Note: the PDK is modified. The flow below ran on ASAP7 with modified .lib files, in which the cells' delays, pin capacitances and power were randomly rescaled. The results are therefore not those of the original ASAP7. The other PDK files (.lef, .gds, wire RC) are unchanged.

## src/rtl/stack_ptr_ctrl_if.sv

```systemverilog
// Operation handshake and stack-pointer status bundle between the control
// unit (master) and the stack-pointer controller (slave).
interface stack_ptr_ctrl_if #(
  parameter int WIDTH = 14
);
  logic             op_valid;
  logic             op_ready;
  logic [1:0]       op_code;
  logic [WIDTH-1:0] op_count;
  logic             err_clr;
  logic [WIDTH-1:0] sp;
  logic             empty;
  logic             full;
  logic             done;
  logic             err_ovf;
  logic             err_unf;

  modport master (
    output op_valid, op_code, op_count, err_clr,
    input  op_ready, sp, empty, full, done, err_ovf, err_unf
  );

  modport slave (
    input  op_valid, op_code, op_count, err_clr,
    output op_ready, sp, empty, full, done, err_ovf, err_unf
  );
endinterface

```

## src/rtl/stack_ptr_ctrl.sv

```systemverilog
// Stack-pointer controller: owns the downward-growing stack pointer, sequences
// multi-word allocation through the shared decrementer, and reports sticky errors.

module subone14b #(
  parameter int WIDTH = 14
) (
  input  logic [WIDTH-1:0] a,
  output logic [WIDTH-1:0] y
);
  assign y = a - WIDTH'(1);
endmodule

module stack_ptr_ctrl #(
  parameter int               WIDTH    = 14,
  parameter logic [WIDTH-1:0] SP_TOP   = 14'h3FFF,
  parameter logic [WIDTH-1:0] SP_LIMIT = 14'h3C00
) (
  input  logic            clk,
  input  logic            rst_n,
  stack_ptr_ctrl_if.slave bus
);

  typedef enum logic [0:0] {
    ST_IDLE  = 1'b0,
    ST_ALLOC = 1'b1
  } state_t;

  localparam logic [1:0] OP_PUSH  = 2'b00;
  localparam logic [1:0] OP_POP   = 2'b01;
  localparam logic [1:0] OP_ALLOC = 2'b10;
  localparam logic [1:0] OP_FREE  = 2'b11;

  state_t           state_r, state_nx_s;
  logic [WIDTH-1:0] sp_r, sp_nx_s;
  logic [WIDTH-1:0] cnt_r, cnt_nx_s;
  logic             done_r, done_nx_s;
  logic             err_ovf_r, err_unf_r;
  logic             set_ovf_s, set_unf_s;
  logic [WIDTH-1:0] sp_dec_s, cnt_dec_s;
  logic             empty_s, full_s;
  logic [WIDTH:0]   room_s;
  logic             free_bad_s;

  subone14b #(.WIDTH(WIDTH)) u_sp_dec  (.a(sp_r),  .y(sp_dec_s));
  subone14b #(.WIDTH(WIDTH)) u_cnt_dec (.a(cnt_r), .y(cnt_dec_s));

  assign empty_s = (sp_r == SP_TOP);
  assign full_s  = (sp_r == SP_LIMIT);
  // Words that can still be freed; sp never exceeds SP_TOP so this never wraps.
  assign room_s     = {1'b0, SP_TOP} - {1'b0, sp_r};
  assign free_bad_s = ({1'b0, bus.op_count} > room_s);

  // Next-state, next-pointer and error-set decode.
  always_comb begin
    state_nx_s = state_r;
    sp_nx_s    = sp_r;
    cnt_nx_s   = cnt_r;
    done_nx_s  = 1'b0;
    set_ovf_s  = 1'b0;
    set_unf_s  = 1'b0;
    case (state_r)
      ST_IDLE: begin
        if (bus.op_valid) begin
          case (bus.op_code)
            OP_PUSH: begin
              done_nx_s = 1'b1;
              if (full_s) begin
                set_ovf_s = 1'b1;
              end else begin
                sp_nx_s = sp_dec_s;
              end
            end
            OP_POP: begin
              done_nx_s = 1'b1;
              if (empty_s) begin
                set_unf_s = 1'b1;
              end else begin
                sp_nx_s = sp_r + WIDTH'(1);
              end
            end
            OP_FREE: begin
              done_nx_s = 1'b1;
              if (free_bad_s) begin
                set_unf_s = 1'b1;
              end else begin
                sp_nx_s = sp_r + bus.op_count;
              end
            end
            OP_ALLOC: begin
              if (bus.op_count == {WIDTH{1'b0}}) begin
                done_nx_s = 1'b1;
              end else begin
                cnt_nx_s   = bus.op_count;
                state_nx_s = ST_ALLOC;
              end
            end
            default: begin
              done_nx_s = 1'b0;
            end
          endcase
        end else begin
          done_nx_s = 1'b0;
        end
      end
      ST_ALLOC: begin
        // Hitting the limit aborts; words already allocated are kept.
        if (full_s) begin
          set_ovf_s  = 1'b1;
          done_nx_s  = 1'b1;
          cnt_nx_s   = {WIDTH{1'b0}};
          state_nx_s = ST_IDLE;
        end else begin
          sp_nx_s  = sp_dec_s;
          cnt_nx_s = cnt_dec_s;
          if (cnt_r == WIDTH'(1)) begin
            done_nx_s  = 1'b1;
            state_nx_s = ST_IDLE;
          end else begin
            done_nx_s = 1'b0;
          end
        end
      end
      default: begin
        state_nx_s = ST_IDLE;
      end
    endcase
  end

  // State, pointer, counter and done-pulse registers.
  always_ff @(posedge clk or negedge rst_n) begin
    if (!rst_n) begin
      state_r <= ST_IDLE;
      sp_r    <= SP_TOP;
      cnt_r   <= {WIDTH{1'b0}};
      done_r  <= 1'b0;
    end else begin
      state_r <= state_nx_s;
      sp_r    <= sp_nx_s;
      cnt_r   <= cnt_nx_s;
      done_r  <= done_nx_s;
    end
  end

  // Sticky error bits; a new error wins over a simultaneous clear.
  always_ff @(posedge clk or negedge rst_n) begin
    if (!rst_n) begin
      err_ovf_r <= 1'b0;
      err_unf_r <= 1'b0;
    end else begin
      err_ovf_r <= set_ovf_s | (err_ovf_r & ~bus.err_clr);
      err_unf_r <= set_unf_s | (err_unf_r & ~bus.err_clr);
    end
  end

  assign bus.op_ready = (state_r == ST_IDLE);
  assign bus.sp       = sp_r;
  assign bus.empty    = empty_s;
  assign bus.full     = full_s;
  assign bus.done     = done_r;
  assign bus.err_ovf  = err_ovf_r;
  assign bus.err_unf  = err_unf_r;

endmodule

```

## src/flat_wrapper.sv

```systemverilog
// flat-port wrapper written by rule: the top's interface ports become plain ports
module stack_ptr_ctrl_flat 
#(
  parameter int               WIDTH    = 14,
  parameter logic [WIDTH-1:0] SP_TOP   = 14'h3FFF,
  parameter logic [WIDTH-1:0] SP_LIMIT = 14'h3C00
)
  (clk, rst_n, bus_op_valid, bus_op_code, bus_op_count, bus_err_clr, bus_op_ready, bus_sp, bus_empty, bus_full, bus_done, bus_err_ovf, bus_err_unf);
  stack_ptr_ctrl_if #(.WIDTH(WIDTH)) bus_i ();
  input  logic clk;
  input  logic rst_n;
  input wire logic [$bits(bus_i.op_valid)-1:0] bus_op_valid;
  input wire logic [$bits(bus_i.op_code)-1:0] bus_op_code;
  input wire logic [$bits(bus_i.op_count)-1:0] bus_op_count;
  input wire logic [$bits(bus_i.err_clr)-1:0] bus_err_clr;
  output wire logic [$bits(bus_i.op_ready)-1:0] bus_op_ready;
  output wire logic [$bits(bus_i.sp)-1:0] bus_sp;
  output wire logic [$bits(bus_i.empty)-1:0] bus_empty;
  output wire logic [$bits(bus_i.full)-1:0] bus_full;
  output wire logic [$bits(bus_i.done)-1:0] bus_done;
  output wire logic [$bits(bus_i.err_ovf)-1:0] bus_err_ovf;
  output wire logic [$bits(bus_i.err_unf)-1:0] bus_err_unf;
  assign bus_i.op_valid = bus_op_valid;
  assign bus_i.op_code = bus_op_code;
  assign bus_i.op_count = bus_op_count;
  assign bus_i.err_clr = bus_err_clr;
  assign bus_op_ready = bus_i.op_ready;
  assign bus_sp = bus_i.sp;
  assign bus_empty = bus_i.empty;
  assign bus_full = bus_i.full;
  assign bus_done = bus_i.done;
  assign bus_err_ovf = bus_i.err_ovf;
  assign bus_err_unf = bus_i.err_unf;
  stack_ptr_ctrl #(.WIDTH(WIDTH), .SP_TOP(SP_TOP), .SP_LIMIT(SP_LIMIT)) u_core (.clk(clk), .rst_n(rst_n), .bus(bus_i));
endmodule
```

## config.mk

```make
export PLATFORM = asap7
export DESIGN_NAME = stack_ptr_ctrl_flat
export DESIGN_NICKNAME = d
export VERILOG_FILES = /design/src/rtl/stack_ptr_ctrl_if.sv /design/src/rtl/stack_ptr_ctrl.sv /design/src/flat_wrapper.sv
export SDC_FILE = /design/constraint.sdc
export NUM_CORES = 1
export LEC_CHECK = 0
export ABC_AREA = 1
export BUFFER_PORTS_ARGS = -buffer_cell BUFx2_ASAP7_75t_R
export CORE_MARGIN = 1
export CORE_UTILIZATION = 55
export CORNER = TC
export DETAILED_ROUTE_END_ITERATION = 16
export GPL_TIMING_DRIVEN = 0
export PLACE_DENSITY = 0.76
export SETUP_SLACK_MARGIN = 30.0
export SLEW_MARGIN = 15
export SYNTH_ARGS = -nofsm -noshare
export SYNTH_HDL_FRONTEND = slang
export SYNTH_SLANG_ARGS = --single-unit
export TC_NLDM_LIB_FILES = /design/modified/asap7sc7p5t_AO_RVT_TT_nldm_211120.lib /design/modified/asap7sc7p5t_INVBUF_RVT_TT_nldm_220122.lib /design/modified/asap7sc7p5t_OA_RVT_TT_nldm_211120.lib /design/modified/asap7sc7p5t_SIMPLE_RVT_TT_nldm_211120.lib /design/modified/asap7sc7p5t_SEQ_RVT_TT_nldm_220123.lib
```

## constraint.sdc

```tcl
# times in ps, capacitances in fF
create_clock -name clk -period 410 [get_ports clk]
set_clock_uncertainty 20 [all_clocks]
set_input_delay 61.5 -clock clk [delete_from_list [all_inputs] [get_ports clk]]
set_output_delay 61.5 -clock clk [all_outputs]
set_load 1 [all_outputs]
```

## asap7_excerpts/config.mk

```make
# From asap7/config.mk (excerpt)
# A value set with ?= is a default, which the design's own settings replace.
export DONT_USE_CELLS          = *x1p*_ASAP7* *xp*_ASAP7*
export DONT_USE_CELLS          += SDF* ICG*
export PLACE_DENSITY ?= 0.60
export MIN_ROUTING_LAYER       ?= M2
export MIN_CLK_ROUTING_LAYER   ?= M4
export MAX_ROUTING_LAYER       ?= M7
```

## asap7_excerpts/tech.lef

```lef
# From asap7/lef/asap7_tech_1x_201209.lef (excerpt)
LAYER M2
  TYPE ROUTING ;
  DIRECTION HORIZONTAL ;
  WIDTH 0.018 ;
  PITCH 0.045 0.036 ;
END M2
LAYER M3
  TYPE ROUTING ;
  DIRECTION VERTICAL ;
  PITCH 0.036 ;
  WIDTH 0.018 ;
END M3
LAYER M4
  TYPE ROUTING ;
  DIRECTION HORIZONTAL ;
  PITCH 0.048 ;
  WIDTH 0.024 ;
END M4
LAYER M5
  TYPE ROUTING ;
  DIRECTION VERTICAL ;
  PITCH 0.048 ;
  WIDTH 0.024 ;
END M5
LAYER M6
  TYPE ROUTING ;
  DIRECTION HORIZONTAL ;
  PITCH 0.064 ;
  WIDTH 0.032 ;
END M6
LAYER M7
  TYPE ROUTING ;
  DIRECTION VERTICAL ;
  PITCH 0.064 ;
  WIDTH 0.032 ;
  TYPE ROUTING ;
  DIRECTION VERTICAL ;
END M7
# From asap7/lef/asap7sc7p5t_28_R_1x_220121a.lef (excerpt)
SITE asap7sc7p5t
  CLASS CORE ;
  SIZE 0.054 BY 0.270 ;
END asap7sc7p5t
```

## asap7_excerpts/setRC.tcl

```tcl
# From asap7/setRC.tcl (excerpt)
# kohm/um and fF/um, for estimates until the routed wires are extracted.
set_layer_rc -layer M2 -resistance 4.62311E-02 -capacitance 1.84542E-01
set_layer_rc -layer M3 -resistance 3.63251E-02 -capacitance 1.53955E-01
set_layer_rc -layer M4 -resistance 2.03083E-02 -capacitance 1.89434E-01
set_layer_rc -layer M5 -resistance 1.93005E-02 -capacitance 1.71593E-01
set_layer_rc -layer M6 -resistance 1.18619E-02 -capacitance 1.76146E-01
set_layer_rc -layer M7 -resistance 1.25311E-02 -capacitance 1.47030E-01
set_wire_rc -signal -resistance 3.23151E-02 -capacitance 1.73323E-01
set_wire_rc -clock -resistance 5.13971E-02 -capacitance 1.44549E-01
```

## asap7_excerpts/modified/cells.lib

```liberty
/* modified .lib (not the original values) */
/* Excerpt of the modified library that the flow read. It holds, for a selection of cell families,
   the type with the most total area after synthesis (run 1). It also covers part of the worst setup
   path after synthesis (run 1). Delay tables are given for some arcs of that path, cut to the rows
   and columns near its slews and loads. The other tables are samples, cut to their first index
   points. All files have the units and conditions of the first. Other cells, attributes and tables
   are omitted. */
/* /design/modified/asap7sc7p5t_AO_RVT_TT_nldm_211120.lib (modified) */
library (asap7sc7p5t_AO_RVT_TT_nldm_211120) {
  delay_model : table_lookup;
  capacitive_load_unit (1,ff);
  leakage_power_unit : "1pW";
  time_unit : "1ps";
  voltage_unit : "1V";
  nom_voltage : 0.7;
  lu_table_template (delay_template_7x7_x1) {
    variable_1 : input_net_transition;
    variable_2 : total_output_net_capacitance;
  }
  power_lut_template (power_template_7x7_x1) {
    variable_1 : input_transition_time;
    variable_2 : total_output_net_capacitance;
  }
  cell (AOI211x1_ASAP7_75t_R) {
    area : 0.17496;
    pin (Y) {
      direction : output;
      function : "(!A1 * !B * !C) + (!A2 * !B * !C)";
      max_capacitance : 46.08;
      timing () {
        related_pin : "A1";
        timing_sense : negative_unate;
        timing_type : combinational;
        cell_fall (delay_template_7x7_x1) {
          index_1 ("5, 10, 20, 40");
          index_2 ("0.72, 1.44");
          values ( \
            "9.46018, 12.2745", \
            "10.2216, 13.0527", \
            "11.766, 14.6033", \
            "14.4677, 17.5671" \
          );
        }
      }
    }
    pin (A1) {
      direction : input;
      capacitance : 0.698149;
    }
    pin (A2) {
      direction : input;
      capacitance : 0.769299;
    }
    pin (B) {
      direction : input;
      capacitance : 0.748571;
    }
    pin (C) {
      direction : input;
      capacitance : 0.819561;
    }
  }
  cell (AOI21x1_ASAP7_75t_R) {
    area : 0.11664;
    leakage_power () {
      value : 223.448;
    }
    pin (Y) {
      direction : output;
      function : "(!A1 * !B) + (!A2 * !B)";
      max_capacitance : 23.04;
      timing () {
        related_pin : "A2";
        timing_sense : negative_unate;
        timing_type : combinational;
        cell_fall (delay_template_7x7_x1) {
          index_1 ("5, 10, 20");
          index_2 ("0.36, 0.72");
          values ( \
            "4.44624, 5.15526", \
            "5.21815, 5.9562", \
            "6.39104, 7.23683" \
          );
        }
      }
      internal_power () {
        related_pin : "B";
        when : "(!A1 * !A2)";
        rise_power (power_template_7x7_x1) {
          index_1 ("5, 10, 20");
          index_2 ("0.36, 0.72, 1.44");
          values ( \
            "0.225755, 0.229268, 0.233554", \
            "0.220642, 0.225011, 0.228963", \
            "0.220409, 0.220354, 0.221726" \
          );
        }
      }
    }
    pin (A1) {
      direction : input;
      capacitance : 0.945642;
    }
    pin (A2) {
      direction : input;
      capacitance : 0.818796;
    }
    pin (B) {
      direction : input;
      capacitance : 0.964215;
    }
  }
}
/* /design/modified/asap7sc7p5t_INVBUF_RVT_TT_nldm_220122.lib (modified) */
library (asap7sc7p5t_INVBUF_RVT_TT_nldm_211120) {
  lu_table_template (delay_template_7x7_x1) {
    variable_1 : input_net_transition;
    variable_2 : total_output_net_capacitance;
  }
  cell (BUFx6f_ASAP7_75t_R) {
    area : 0.1458;
    leakage_power () {
      value : 736.69;
    }
    pin (Y) {
      direction : output;
      function : "A";
      max_capacitance : 184.32;
      timing () {
        related_pin : "A";
        timing_sense : positive_unate;
        timing_type : combinational;
        cell_rise (delay_template_7x7_x1) {
          index_1 ("5, 10, 20, 40");
          index_2 ("2.88, 5.76, 11.52, 23.04");
          values ( \
            "11.4573, 13.3461, 16.6631, 22.862", \
            "12.8075, 14.6924, 18.0141, 24.2124", \
            "15.3859, 17.2631, 20.571, 26.7638", \
            "19.274, 21.2087, 24.553, 30.7768" \
          );
        }
      }
    }
    pin (A) {
      direction : input;
      capacitance : 1.02244;
    }
  }
  cell (INVx1_ASAP7_75t_R) {
    area : 0.04374;
    leakage_power () {
      value : 65.4833;
    }
    pin (Y) {
      direction : output;
      function : "!A";
      max_capacitance : 46.08;
      timing () {
        related_pin : "A";
        timing_sense : negative_unate;
        timing_type : combinational;
        cell_rise (delay_template_7x7_x1) {
          index_1 ("5, 10");
          index_2 ("0.72, 1.44");
          values ( \
            "4.76593, 6.79046", \
            "6.00256, 8.01497" \
          );
        }
        cell_fall (delay_template_7x7_x1) {
          index_1 ("10, 20");
          index_2 ("0.72, 1.44, 2.88, 5.76");
          values ( \
            "5.32198, 7.01012, 10.2374, 16.6629", \
            "6.97321, 9.22827, 12.6972, 19.1109" \
          );
        }
      }
    }
    pin (A) {
      direction : input;
      capacitance : 0.694319;
    }
  }
}
/* /design/modified/asap7sc7p5t_OA_RVT_TT_nldm_211120.lib (modified) */
library (asap7sc7p5t_OA_RVT_TT_nldm_211120) {
  lu_table_template (delay_template_7x7_x1) {
    variable_1 : input_net_transition;
    variable_2 : total_output_net_capacitance;
  }
  cell (OA21x2_ASAP7_75t_R) {
    area : 0.10206;
    leakage_power () {
      value : 200.939;
    }
    pin (Y) {
      direction : output;
      function : "(A1 * B) + (A2 * B)";
      max_capacitance : 92.16;
      timing () {
        related_pin : "A1";
        timing_sense : positive_unate;
        timing_type : combinational;
        cell_rise (delay_template_7x7_x1) {
          index_1 ("5, 10");
          index_2 ("1.44, 2.88, 5.76");
          values ( \
            "24.6108, 28.9139, 36.3824", \
            "26.3854, 30.6855, 38.1448" \
          );
        }
      }
    }
    pin (A1) {
      direction : input;
      capacitance : 0.54359;
    }
    pin (A2) {
      direction : input;
      capacitance : 0.573193;
    }
    pin (B) {
      direction : input;
      capacitance : 0.561201;
    }
  }
}
/* /design/modified/asap7sc7p5t_SIMPLE_RVT_TT_nldm_211120.lib (modified) */
library (asap7sc7p5t_SIMPLE_RVT_TT_nldm_211120) {
  lu_table_template (delay_template_7x7_x1) {
    variable_1 : input_net_transition;
    variable_2 : total_output_net_capacitance;
  }
  power_lut_template (power_template_7x7_x1) {
    variable_1 : input_transition_time;
    variable_2 : total_output_net_capacitance;
  }
  cell (AND3x1_ASAP7_75t_R) {
    area : 0.08748;
    leakage_power () {
      value : 221.672;
    }
    pin (Y) {
      direction : output;
      function : "(A * B * C)";
      max_capacitance : 46.08;
      timing () {
        related_pin : "A";
        timing_sense : positive_unate;
        timing_type : combinational;
        cell_rise (delay_template_7x7_x1) {
          index_1 ("5, 10");
          index_2 ("0.72, 1.44");
          values ( \
            "18.3987, 21.5759", \
            "19.4872, 22.7041" \
          );
        }
      }
    }
    pin (A) {
      direction : input;
      capacitance : 0.501292;
    }
    pin (B) {
      direction : input;
      capacitance : 0.470063;
    }
    pin (C) {
      direction : input;
      capacitance : 0.469446;
    }
  }
  cell (NAND2x1_ASAP7_75t_R) {
    area : 0.08748;
    leakage_power () {
      value : 92.1479;
    }
    pin (Y) {
      direction : output;
      function : "(!A) + (!B)";
      max_capacitance : 46.08;
      timing () {
        related_pin : "A";
        timing_sense : negative_unate;
        timing_type : combinational;
        cell_rise (delay_template_7x7_x1) {
          index_1 ("5, 10, 20");
          index_2 ("0.72, 1.44, 2.88");
          values ( \
            "12.3487, 15.8761, 22.7561", \
            "14.3901, 18.0333, 24.8903", \
            "18.7433, 22.3179, 29.2598" \
          );
        }
      }
    }
    pin (A) {
      direction : input;
      capacitance : 1.21793;
    }
    pin (B) {
      direction : input;
      capacitance : 1.21811;
    }
  }
  cell (NOR2x1_ASAP7_75t_R) {
    area : 0.08748;
    leakage_power () {
      value : 139.507;
    }
    pin (Y) {
      direction : output;
      function : "(!A * !B)";
      max_capacitance : 46.08;
      timing () {
        related_pin : "B";
        timing_sense : negative_unate;
        timing_type : combinational;
        cell_fall (delay_template_7x7_x1) {
          index_1 ("5, 10, 20");
          index_2 ("0.72, 1.44");
          values ( \
            "4.9831, 6.65571", \
            "6.0708, 7.73294", \
            "7.82701, 9.93885" \
          );
        }
      }
      internal_power () {
        related_pin : "B";
        rise_power (power_template_7x7_x1) {
          index_1 ("5, 10, 20");
          index_2 ("0.72, 1.44");
          values ( \
            "0.136849, 0.139531", \
            "0.13251, 0.136637", \
            "0.129531, 0.13173" \
          );
        }
      }
    }
    pin (A) {
      direction : input;
      capacitance : 1.28174;
    }
    pin (B) {
      direction : input;
      capacitance : 1.30199;
    }
  }
  cell (OR4x1_ASAP7_75t_R) {
    area : 0.10206;
    leakage_power () {
      value : 130.576;
    }
    pin (Y) {
      direction : output;
      function : "(A) + (B) + (C) + (D)";
      max_capacitance : 46.08;
      timing () {
        related_pin : "A";
        timing_sense : positive_unate;
        timing_type : combinational;
        cell_rise (delay_template_7x7_x1) {
          index_1 ("5, 10, 20");
          index_2 ("0.72, 1.44, 2.88");
          values ( \
            "9.58251, 11.7592, 15.8935", \
            "10.7859, 12.9522, 17.0904", \
            "12.8555, 15.0231, 19.1667" \
          );
        }
      }
    }
    pin (A) {
      direction : input;
      capacitance : 0.566366;
    }
    pin (B) {
      direction : input;
      capacitance : 0.524262;
    }
    pin (C) {
      direction : input;
      capacitance : 0.520388;
    }
    pin (D) {
      direction : input;
      capacitance : 0.53887;
    }
  }
  cell (TIEHIx1_ASAP7_75t_R) {
    area : 0.04374;
    leakage_power () {
      value : 1.73613;
    }
    pin (H) {
      direction : output;
      function : "1";
    }
  }
  cell (XOR2x2_ASAP7_75t_R) {
    area : 0.16038;
    leakage_power () {
      value : 239.295;
    }
    pin (Y) {
      direction : output;
      function : "(A * !B) + (!A * B)";
      max_capacitance : 92.16;
      timing () {
        related_pin : "A";
        timing_sense : positive_unate;
        timing_type : combinational;
        when : "!B";
        cell_rise (delay_template_7x7_x1) {
          index_1 ("5, 10");
          index_2 ("1.44, 2.88, 5.76");
          values ( \
            "15.6782, 18.3371, 22.8941", \
            "16.4992, 19.1563, 23.7133" \
          );
        }
      }
    }
    pin (A) {
      direction : input;
      capacitance : 1.02213;
    }
    pin (B) {
      direction : input;
      capacitance : 1.07895;
    }
  }
}
/* /design/modified/asap7sc7p5t_SEQ_RVT_TT_nldm_220123.lib (modified) */
library (asap7sc7p5t_SEQ_RVT_TT_nldm_220123) {
  lu_table_template (delay_template_7x7) {
    variable_1 : input_net_transition;
    variable_2 : total_output_net_capacitance;
  }
  power_lut_template (passive_power_template_7x1) {
    variable_1 : input_transition_time;
  }
  cell (DFFASRHQNx1_ASAP7_75t_R) {
    area : 0.37908;
    leakage_power () {
      value : 554.026;
    }
    pin (QN) {
      direction : output;
      function : "IQN";
      max_capacitance : 46.08;
      timing () {
        related_pin : "CLK";
        timing_sense : non_unate;
        timing_type : rising_edge;
        cell_rise (delay_template_7x7) {
          index_1 ("5, 10, 20");
          index_2 ("0.72, 1.44");
          values ( \
            "36.4131, 40.0955", \
            "37.6376, 41.3189", \
            "40.0199, 43.7135" \
          );
        }
      }
    }
    pin (CLK) {
      direction : input;
      capacitance : 0.439754;
      internal_power () {
        when : "(!D * !RESETN * !SETN * !QN)";
        rise_power (passive_power_template_7x1) {
          index_1 ("5, 10, 20");
          values ( \
            "0.157538, 0.155824, 0.152945" \
          );
        }
      }
    }
    pin (D) {
      direction : input;
      capacitance : 0.533595;
    }
    pin (RESETN) {
      direction : input;
      capacitance : 0.7028;
    }
    pin (SETN) {
      direction : input;
      capacitance : 1.02548;
    }
    ff (IQN,IQNN) {
      clear : "!SETN";
      clocked_on : "CLK";
      next_state : "!D";
      preset : "!RESETN";
    }
  }
}
```

The following results are with the modified .lib, not the original.
Cells and area after synthesis (run 1), for the excerpt's cell types
cells by type
  library cell      number  total area (um^2)
  DFFASRHQNx1       32      12.131
  AOI21x1           77      8.981
  NOR2x1            92      8.048
  INVx1             95      4.155
  XOR2x2            21      3.368
  AOI211x1          17      2.974
  AND3x1            22      1.925
  BUFx6f            7       1.021
  OA21x2            8       0.816
  OR4x1             7       0.714
  NAND2x1           2       0.175
  TIEHIx1           1       0.044
  other types (22)  128     14.507
  all cells         509     58.859

Slew, load and delay along the worst setup path after synthesis (run 1)
No wires, ideal clock.

start of the path
  path type = input to register
  arrival at the input port = 61.5 ps

arcs
  library cell  pins   transitions  input transition (ps)  output load (fF)  arc delay (ps)
  BUFx6f        A->Y   rise->rise   0.0                    5.14              11.6
  INVx2         A->Y   rise->fall   9.3                    4.83              8.8
  NOR2x2        A->Y   fall->rise   12.3                   7.53              15.8
  BUFx6f        A->Y   rise->rise   26.4                   7.05              19.3
  AOI211x1      A1->Y  rise->fall   11.7                   1.33              12.9
  INVx2         A->Y   fall->rise   19.8                   3.68              11.3
  NOR2x1        B->Y   rise->fall   14.0                   0.82              7.0
  AOI21x1       A2->Y  fall->rise   9.0                    1.63              9.9
  INVx1         A->Y   rise->fall   14.8                   1.64              8.5
  AOI21x1       A2->Y  fall->rise   10.0                   1.63              10.0
  INVx1         A->Y   rise->fall   14.1                   1.64              8.4
  AOI21x1       A2->Y  fall->rise   9.9                    2.12              11.3
  AOI21x1       A2->Y  rise->fall   16.8                   0.69              6.8
  INVx1         A->Y   fall->rise   9.7                    1.30              7.5
  NOR2x1        B->Y   rise->fall   9.9                    0.69              6.0
  INVx1         A->Y   fall->rise   7.3                    0.82              5.6
  AOI21x1       A2->Y  rise->fall   6.9                    0.69              5.4
  INVx1         A->Y   fall->rise   7.1                    0.53              4.8

end of the path
  arrival = 232.4 ps
  required time = 377.1 ps
  setup slack = 144.7 ps

The following results are with the modified .lib, not the original.
==> metrics.yaml, run 1 <==
route:
  vias: 4579
  routed_wirelength_mm: 1.30
  drtPass1Iterations: 3
  m2Wirelength_um: 476
  ant_nets: 0
  wl_per_cell_um: 1.98
  drtIter0Drc: 47
  drc: 0
  dr_wl_m3_um: 685
  wl_m4_um: 107
  routed_via_density: 6.94
worst_setup_path:
  crit_type: "flop to output port"
  r2r-end: "u_core.bus.sp[1]"
  path_cells: "INVx2 -> NOR2x1 -> AND4x1 -> AND3x1 -> BUFx4f -> BUFx2"
  start_kind: "flop"
  crit_slowest_cell: "DFFASRHQNx1"
  path_max_fanout: 6
  r2r_cells: 12
  startpoint: "u_core.bus.sp[2]"
  max_stage_delay_ps: 56
  arrival_ps: 228
  cp.required_ps: 329
  rrSetupSlack_ps: 135
  end_kind: "output port"
  r2r_start: "u_core.bus.sp[4]"
clock_tree:
  clockBufferDepth: 2
  post-cts-setup-buffer-count: 0
  numCtsBuffers: 5
  cts_tree: "done"
  htree_levels: 2
  ctsResizeCount: 0
  cts.clk_slew.worst_paths_ps: 26
  root_buffer: "BUFx2"
  clock_sinks: 32
  ctsHoldBuffers: 0
  clkLatencyLatePin_ps: 40
sta:
  fin_tns_setup_ps: 0
  worst_pin_slew_ps: 133
  rsz0062_at_grt: "false"
  finalSetupViolCount: 0
  slew_viol_final: 0
  fmax_mhz: 3230
  post-route-min-period_ps: 310
  hold_viol_final: 0
  period_share_pct: 75.6
  maxSlewHeadroom_pct: 58.4
logic_synthesis:
  async_flop_share_pct: 100
  synthSimpleGateAreaFrac_pct: 25.9
  synthesis.area_um2: 58.9
  seq_area_frac_synth_pct: 20.6
  synth_top_area_share_pct: 20.6
  synth_area_leaders: "DFFASRHQNx1 (21%), AOI21x1 (15%), NOR2x1 (14%)"
  synth.avg_cell_area_um2: 0.116
  synth_flop_cell: "DFFASRHQNx1"
  synth_comb_area_leader: "compound AO/OA/AOI/OAI gates"
  ys_types: 34
  synth_compound_area_share_pct: 32.6
  synthCells: 509
  yosysMostFrequentCell: "INVx1"
  ys_top_cells_by_count: "INVx1 (95), NOR2x1 (92), AOI21x1 (77)"
  synth-adder-area-share_pct: 0
  yosys_register_bits: 32
  synth_xor_area_share_pct: 7.08
  yosysWarnings: 1
  yosysTopAreaCell: "DFFASRHQNx1"
cells_and_area:
  fillers: 614
  drive_gt1_share_pct: 26.2
  final_cells: 660
  syn_to_final_growth_pct: 11.7
  seq_area_um2: 12.1
  antenna_cells: 0
  multi_input_area_um2: 38.6
  layout.nets: 604
place:
  dp_cells: 653
  dpl.hpwl_mm: 1.04
  gp_congestion: 0.570
  port_buffers: 37
floorplan:
  dieHeight_um: 12.3
  coreArea_um2: 106
  die_area_um2: 152
  ios: 40
  initial_core_util_pct: 55.6
  die_w_um: 12.3
  fp-row-count: 38
global_routing:
  grt_pass1_vias: 4398
  grt_max_degree: 33
  grt_first_pass_wirelength_mm: 2.11
  grt_overflow: 0
  gr-usage-all-layers_pct: 10.8
power_and_ir_drop:
  power_density_nw_per_um2: 11300
  peakVddDrop_uv: 5380
  p_leak_uw: 0.0788
worst_hold_path:
  min_path_cells: 4
  holdPathEnd: "u_core.bus.err_unf"
  min_from: "bus_err_clr"
  hold_class: "input pin to flop"
flow_run:
  drv_cap: 0
run_status:
  status: "finished clean"
## state kept, by name (all words and copies together) (netlist names)
register            flops
u_core.bus.sp          14
u_core.cnt_r           14
u_core.bus.done         1
u_core.bus.err_ovf      1
u_core.bus.err_unf      1
u_core.state_r          1
## area by class of cell
class	instances	share of cell area, %
Clock buffer	7	0.909
Sequential cell	32	18.5
Timing Repair Buffer	37	4.10
Multi-Input combinational cell	338	58.7
Buffer	27	4.35
Inverter	111	7.94
Tap cell	76	3.37
Tie cell	32	2.13
## critical path: cells and delay by family, from the launching register on
kind	cells	cell delay [ps]
buffers and inverters	3	55
flip-flops	1	56
AND/OR/NAND/NOR	3	74
## kinds of logic (layout without fill, tap and decap cells)
logic type      count (synthesis)  count (layout)
compound gates                147             147
xor+xnor                       26              26
buf+inv                       138             182
flops                          32              32
other cells                     1              32
simple gates                  165             165
## cell usage in the layout (no fill, tap or decap), drive strengths merged
cell type  count
AND2          21
AND3          22
AND4           4
AND5           2
AO21          16
AO31           3
AO32           1
AOI21         77
AOI211        17
AOI22         15
AOI221         9
BUF           71
DFFASRHQN     32
INV          111
NAND2          2
NOR2          96
NOR3           5
OA21           8
OAI22          1
OR2            2
OR3            4
OR4            7
TIEHI         32
XNOR2          5
XOR2          21
## worst max-delay path by stage
stage / endpoint / slack (ps) / cells after the start
6_report: bus_full / 100 / 6
5_1_grt: bus_full / 90 / 6
4_1_cts: bus_full / 99 / 6
3_5_place_dp: u_core.bus.sp[12] / 106 / 18
3_3_place_gp: u_core.bus.sp[12] / 108 / 18
2_1_floorplan: u_core.bus.sp[12] / 145 / 18
## metrics by stage
step / utilization [%] / power (uW) / setup slack [ps] / cell area (um^2) / hold WS (ps)
after floorplan: - / 606 / 145 / 60.2 / 17.5
after global placement: 61.5 / 678 / 108 / 65.1 / 19.1
after detailed placement: 61.5 / 685 / 106 / 65.1 / 20.7
after CTS: 62.1 / 739 / 98.9 / 65.7 / 16.1
after global routing: 62.1 / 778 / 90.4 / 65.7 / 14.3
final: 62.1 / 740 / 100 / 65.7 / 16.9
## report_power, final
| group | switching [uW] | total, uW | internal (uW) |
|---|---|---|---|
| sequential | 44.0 | 134 | 89.8 |
| clock | 32.7 | 52.5 | 19.8 |
| combinational | 349 | 553 | 204 |
## routing by layer
metal  vias to the layer above  part of all wire (%)  global-route usage, %
M1                        1766                     -                      -
M2                        2553                    37                   24.3
M3                         226                    53                   23.9
M4                          34                   8.2                   1.67
M5                           0                   2.6                   2.27
M6                           0                     0                      0
M7                           -                     0                      0
(Power assumes the default switching activity.)
==> inputs of run 2 (changes only) <==
ABC_AREA = 0   (was 1)
PLACE_DENSITY = 0.8   (was 0.76)
clock period = 280 ps   (was 410 ps; I/O delays follow)
The following results are with the modified .lib, not the original.
==> run 2 against run 1 <==
- the run now ends with negative setup slack unresolved
- global-route usage is 1.1 points higher
- combinational power decreased by 90%
- synthesized cell count is 17% lower
- count of clock-buffer cells in the layout fell by 1
- sequential power decreased by 59%
- largest power group is now the clock network
==> metrics.yaml, run 2 <==
run_status:
  status: "finished with violations"  # was finished clean
  violations: "negative setup slack"
logic_synthesis:
  ys_types: 37  # was 34
  synth_xor_area_share_pct: 10.7  # was 7.08%
  seq_area_frac_synth_pct: 23.7  # was 20.6%
  synth_flop_cell: "DFFASRHQNx1"  # unchanged
  synth.avg_cell_area_um2: 0.121  # was 0.116 um^2
  synthSimpleGateAreaFrac_pct: 21.2  # was 25.9%
  synth_top_area_share_pct: 23.7  # was 20.6%
  async_flop_share_pct: 100  # unchanged
  yosysWarnings: 1  # unchanged
  ys_top_cells_by_count: "AO21x1 (47), BUFx2 (41), AND2x2 (33), INVx1 (33), DFFASRHQNx1 (32)"  # was INVx1 (95), NOR2x1 (92), AOI21x1 (77)
  synthCells: 422  # was 509
  synth-adder-area-share_pct: 1.28  # was 0%
  yosysMostFrequentCell: "AO21x1"  # was INVx1
  synth_area_leaders: "DFFASRHQNx1 (24%), AO21x1 (8.0%), XNOR2x2 (6.0%)"  # was DFFASRHQNx1 (21%), AOI21x1 (15%), NOR2x1 (14%)
  synth_comb_area_leader: "compound AO/OA/AOI/OAI gates"  # unchanged
  synthesis.area_um2: 51.1  # was 58.9 um^2
  yosysTopAreaCell: "DFFASRHQNx1"  # unchanged
  yosys_register_bits: 32  # unchanged
  synth_compound_area_share_pct: 33.1  # was 32.6%
cells_and_area:
  layout.nets: 542  # was 604
  mostFrequentLayoutCells: "BUFx2 (48), AO21x1 (47), DFFASRHQNx1 (32), TIEHIx1 (32)"  # was INVx1 (95), NOR2x1 (92), AOI21x1 (77)
  layout_commonest_cell: "BUFx2"  # was INVx1
  antenna_cells: 0  # unchanged
  syn_to_final_growth_pct: 23.8  # was 11.7%
  drive_gt1_share_pct: 47.2  # was 26.2%
  post-route-util_pct: 69.6  # was 62.1%
sta:
  post-route-min-period_ps: 350
  fmax_mhz: 2860
  setup_slack_ps: -69.7  # was 100 ps
  slew_viol_final: 0  # unchanged
  finalSetupViolCount: 32  # was 0
  hold_viol_final: 0  # unchanged
  worst_pin_slew_ps: 129  # was 133 ps
  rsz0062_at_grt: "true"  # was false
  maxSlewHeadroom_pct: 59.8  # was 58.4%
  period_share_pct: 125
  whs_ps: 6.61  # was 16.9 ps
worst_setup_path:
  max_stage_delay_ps: 49  # was 56 ps
  crit_slowest_cell: "OA33x2"  # was DFFASRHQNx1
  crit_type: "flop to flop"  # was flop to output port
  path_max_fanout: 2  # was 6
  cp_top_family: "compound AO/OA/AOI/OAI gates"  # was simple AND/OR/NAND/NOR gates
  arrival_ps: 367  # was 228 ps
  end_kind: "flop"  # was output port
  start_kind: "flop"  # unchanged
  path_cells: "BUFx12 -> INVx8 -> OA211x2 -> OA222x2 -> OA21x2 -> AO221x1 -> OA211x2 -> OA33x2 -> AND3x1 -> OA21x2"  # was INVx2 -> NOR2x1 -> AND4x1 -> AND3x1 -> BUFx4f -> BUFx2
  cp_num_buf_inv: 2  # was 3
  cp.required_ps: 297  # was 329 ps
route:
  wl_per_cell_um: 2.27  # was 1.98 um
  routed_via_density: 7.82  # was 6.94
  drtPass1Iterations: 4  # was 3
  vias: 4637  # was 4,579
  ant_nets: 0  # unchanged
  routed_wirelength_mm: 1.35  # was 1.30 mm
  drc: 0  # unchanged
  drtIter0Drc: 106  # was 47
place:
  gp_congestion: 0.633  # was 0.570
  dpl.hpwl_um: 961  # was 1.04 mm
  port_buffers: 28  # was 37
clock_tree:
  ctsHoldBuffers: 0  # unchanged
  clkLatencyLatePin_ps: 40  # about the same
  root_buffer: "BUFx2"  # unchanged
  clockBufferDepth: 2  # unchanged
  clock_sinks: 32  # unchanged
  cts_tree: "done"  # unchanged
  cts.clk_slew.worst_paths_ps: 25  # was 26 ps
  htree_levels: 2  # unchanged
  numCtsBuffers: 5  # unchanged
power_and_ir_drop:
  p_leak_uw: 0.118  # was 0.0788 uW
  peakVddDrop_uv: 1560  # was 5380 uV
  power_density_nw_per_um2: 2850  # was 11,300 nW/um^2
global_routing:
  grt_max_degree: 33  # unchanged
  grt_pass1_vias: 4143  # was 4,398
  grt_overflow: 0  # unchanged
  grt_first_pass_wirelength_mm: 2.08  # was 2.11 mm
  gr-usage-all-layers_pct: 12.0  # was 10.8%
floorplan:
  die_w_um: 11.6  # was 12.3 um
  ios: 40  # unchanged
  coreArea_um2: 90.8  # was 106 um^2
  initial_core_util_pct: 56.3  # was 55.6%
  die_area_um2: 135  # was 152 um^2
  dieHeight_um: 11.6  # was 12.3 um
  fp-row-count: 35  # was 38
worst_hold_path:
  hold_class: "input pin to flop"  # unchanged
flow_run:
  drv_cap: 0  # unchanged
[run 2: cell count changes in the layout (fill, tap and decap cells not counted), moves of 17 or more]
cell / delta
INVx1: -68
NOR2x1: -78
AO32x1: +22
BUFx3: +27
AO21x1: +33
BUFx6f: +17
AOI21x1: -66
[run 2: logic make-up after synthesis]
family,Yosys count
buffers and inverters,79
AO/OA/AOI/OAI,151
AND/OR/NAND/NOR,120
adder cells (fa/ha/maj),5
flip-flops,32
XOR/XNOR,34
other,1
[run 2: worst register-to-register path: cells and delay by family, from the launching register on]
kind	cells	stage delay, ps
DFF	1	43
and+or+nand+nor	1	15
AOI/OAI and AO/OA	7	247
buffers and inverters	2	24
[run 2: timing repair]
action | in CTS | in global routing
endpoints found under the setup margin | 32 | 33
setup buffers | 27 | 5
gates resized for setup | 30 | 9
endpoints found under the hold margin | 0 | 0
gates cloned | 1 | 1
pin swaps | 13 | 11
[run 2: final cells by class]
cell class              instances  area (um^2)
plain buffers                  43         4.84
clock buffers                   6        0.437
clock inverters                 2        0.131
fillers                       498         27.6
inverters                      36         1.82
multi-input cells             310         34.4
flip-flops and latches         32         12.1
well taps                      70         2.04
tie cells                      32         1.40
repair buffers                 62         6.07
[run 2: worst paths after layout]
path	start	end	slack (ps)	cells past startpoint
max in group asynchronous	rst_n	u_core.bus.sp[6]	183	1
min in group asynchronous	rst_n	u_core.bus.err_unf	10	1
setup reg to reg	u_core.bus.sp[5]	u_core.bus.sp[13]	-70	10
setup / recovery	u_core.bus.sp[5]	u_core.bus.sp[13]	-70	10
hold / removal	bus_op_count[8]	u_core.cnt_r[8]	7	3
hold reg to reg	u_core.cnt_r[9]	u_core.cnt_r[9]	27	2
[run 2: routing by layer]
| layer | routed length, um | global-route usage (%) |
|---|---|---|
| M4 | 198 | 2.31 |
| M7 | 0 | 0 |
| M5 | 31 | 2.14 |
| M3 | 663 | 24.8 |
| M2 | 450 | 28.6 |
| M6 | 1 | 0 |
[run 2: report_power, final]
part / switching [uW] / internal [uW] / total, uW
logic: 31.6 / 21.2 / 52.9
registers: 0 / 55.2 / 55.2
clock network: 50.6 / 21.7 / 72.3
[run 2: stage by stage]
stage                     TNS (ps)  area [um^2]  std cells  setup WS [ps]  total power [uW]
final                         -929         63.3        593          -69.7               180
after detailed placement      -698         58.0        551          -79.4               107
after global placement        -680         58.0        551          -78.8               107
after global routing         -1052         63.3        593          -74.5               186
after CTS                     -718         62.3        587          -69.1               180
after floorplan               -282         53.9        453          -65.8              95.4
==> inputs of run 3 (changes only) <==
PLACE_DENSITY = 0.77   (was 0.8)
clock period = 430 ps   (was 280 ps; I/O delays follow)
The following results are with the modified .lib, not the original.
==> run 3 against run 2 <==
- the run now ends clean
- utilization down 6.8 points
- design area fell by 9.7%
- combinational power down 41%
- setup slack better by 130 ps
- global-route usage down 0.60 points
- critical endpoint is now u_core.bus.sp[5]
- count of clock-buffer cells in the layout did not move
- hold slack better by 20 ps
- critical path type unchanged
- power shrank 37%
- wire length down 5.4%
- sequential share of layout area is 2.1 points higher
==> metrics.yaml, run 3 (synthesized netlist as in run 2, its figures left out) <==
sta:
  finalSetupViolCount: 0  # was 32
  fmax_mhz: 2680  # was 2860 MHz
  setup_slack_ps: 56.5  # was -69.7 ps
  rsz0062_at_grt: "false"  # was true
  post-route-min-period_ps: 373  # was 350 ps
  worst_pin_slew_ps: 127  # was 129 ps
  hold_viol_final: 0  # unchanged
  period_share_pct: 86.9  # was 125%
  maxSlewHeadroom_pct: 60.2  # was 59.8%
  fin_tns_setup_ps: 0  # was -929 ps
  slew_viol_final: 0  # unchanged
worst_setup_path:
  rrSetupSlack_ps: 57  # was -70 ps
  arrival_ps: 390  # was 367 ps
  cp.required_ps: 446  # was 297 ps
  path_max_fanout: 10  # was 2
  startpoint: "u_core.bus.sp[0]"  # was u_core.bus.sp[5]
  endpoint: "u_core.bus.sp[5]"  # was u_core.bus.sp[13]
  crit_type: "flop to flop"  # unchanged
  r2r_start: "u_core.bus.sp[0]"  # was u_core.bus.sp[5]
  r2r_cells: 10  # unchanged
  start_kind: "flop"  # unchanged
  r2r-end: "u_core.bus.sp[5]"  # was u_core.bus.sp[13]
  end_kind: "flop"  # unchanged
cells_and_area:
  drive_gt1_share_pct: 40.7  # was 47.2%
  multi_input_area_um2: 33.9  # was 34.4 um^2
  layout.nets: 508  # was 542
  antenna_cells: 0  # unchanged
  layout_commonest_cell: "BUFx2"  # unchanged
  syn_to_final_growth_pct: 11.8  # was 23.8%
  seq_area_um2: 12.1  # unchanged
  mostFrequentLayoutCells: "BUFx2 (75), AO21x1 (47), INVx1 (33), AND2x2 (33)"  # was BUFx2 (48), AO21x1 (47), DFFASRHQNx1 (32), TIEHIx1 (32)
  fillers: 525  # was 498
  final_cells: 559  # was 593
global_routing:
  grt_max_degree: 33  # unchanged
  gr-usage-all-layers_pct: 11.4  # was 12.0%
  grt_first_pass_wirelength_mm: 1.99  # was 2.08 mm
  grt_overflow: 0  # unchanged
  grt_pass1_vias: 3872  # was 4,143
route:
  ant_nets: 0  # unchanged
  vias: 4518  # was 4,637
  drtPass1Iterations: 4  # unchanged
  wl_per_cell_um: 2.28  # was 2.27 um
  routed_via_density: 8.08  # was 7.82
  routed_wirelength_mm: 1.27  # was 1.35 mm
  drc: 0  # unchanged
  drtIter0Drc: 158  # was 106
clock_tree:
  cts.clk_slew.worst_paths_ps: 27  # was 25 ps
  ctsResizeCount: 0  # was 30
  cts_tree: "done"  # unchanged
  numCtsBuffers: 5  # unchanged
  post-cts-setup-buffer-count: 0  # was 27
  ctsHoldBuffers: 0  # unchanged
  clkLatencyLatePin_ps: 41  # was 40 ps
  root_buffer: "BUFx2"  # unchanged
  htree_levels: 2  # unchanged
  clockBufferDepth: 2  # unchanged
  clock_sinks: 32  # unchanged
place:
  gp_congestion: 0.625  # was 0.633
  port_buffers: 28  # unchanged
  dp_cells: 551  # unchanged
  dpl.hpwl_um: 950  # was 961 um
  dpl_worst_slack_ps: 36.7  # was -79.4 ps
flow_run:
  drv_cap: 0  # unchanged
floorplan:
  die_w_um: 11.6  # unchanged
  dieHeight_um: 11.6  # unchanged
  coreArea_um2: 90.8  # unchanged
  initial_core_util_pct: 56.3  # unchanged
  fp-row-count: 35  # unchanged
  ios: 40  # unchanged
  die_area_um2: 135  # unchanged
worst_hold_path:
  hold_class: "flop to flop"  # was input pin to flop
power_and_ir_drop:
  peakVddDrop_uv: 822  # was 1560 uV
  p_leak_uw: 0.0889  # was 0.118 uW
  power_density_nw_per_um2: 2000  # was 2850 nW/um^2
run_status:
  status: "finished clean"  # was finished with violations
-- run 3: changes by cell type in the layout (fill, tap and decap cells not counted), moves of 3 or more --
cell / delta
BUFx2: +27
BUFx3: -31
AND3x1: +3
INVx2: -5
BUFx12f: -3
BUFx6f: -24
INVx1: +6
-- run 3: final cells by class --
type | instances | share of cell area, %
clock inverters | 2 | 0.230
clock buffers | 6 | 0.766
well taps | 70 | 3.57
flip-flops and latches | 32 | 21.2
tie cells | 32 | 2.45
inverters | 36 | 2.99
repair buffers | 28 | 3.57
multi-input cells | 310 | 59.3
plain buffers | 43 | 5.90
-- run 3: through the flow --
| stage | hold WS (ps) | utilization (%) | power [uW] | instance area (um^2) |
|---|---|---|---|---|
| floorplan | 25.3 | - | 60.4 | 52.5 |
| global placement | 27.3 | 62.3 | 67.7 | 56.6 |
| detailed placement | 27.8 | 62.3 | 67.8 | 56.6 |
| CTS | 26.9 | 62.9 | 114 | 57.1 |
| global route | 27.2 | 62.9 | 119 | 57.1 |
| finish | 26.8 | 62.9 | 114 | 57.1 |
-- run 3: metal layers --
metal	GRT usage (%)	up-vias	routed length (um)
M1	-	1626	-
M2	28.3	2431	461
M3	22.6	412	603
M4	2.07	49	169
M5	2.33	0	39
M6	0	0	0
M7	0	-	0
-- run 3: critical path, cell delays in order, from the launching register on --
cell	delay, ps
DFFASRHQNx1	41
BUFx2	25
OA211x2	49
OA22x2	32
OA211x2	38
OAI21x1	17
AO32x1	23
OAI21x1	27
BUFx2	39
BUFx2	31
AO22x1	20
-- run 3: worst min-delay path by stage --
stage / cells after the start / startpoint / to
after floorplan: 2 / u_core.cnt_r[9] / u_core.cnt_r[9]
after global placement: 2 / u_core.cnt_r[9] / u_core.cnt_r[9]
after detailed placement: 2 / u_core.cnt_r[9] / u_core.cnt_r[9]
after CTS: 2 / u_core.cnt_r[9] / u_core.cnt_r[9]
after global routing: 2 / bus_op_count[10] / u_core.cnt_r[10]
final: 2 / u_core.cnt_r[9] / u_core.cnt_r[9]
-- run 3: report_power, final --
part	total [uW]	leakage, uW	switching (uW)	internal [uW]
sequential	36.0	0.0107	0	35.9
combinational	31.3	0.0774	19.8	11.4
clock	46.9	0.000900	32.8	14.1
total	114	0.0889	52.6	61.5
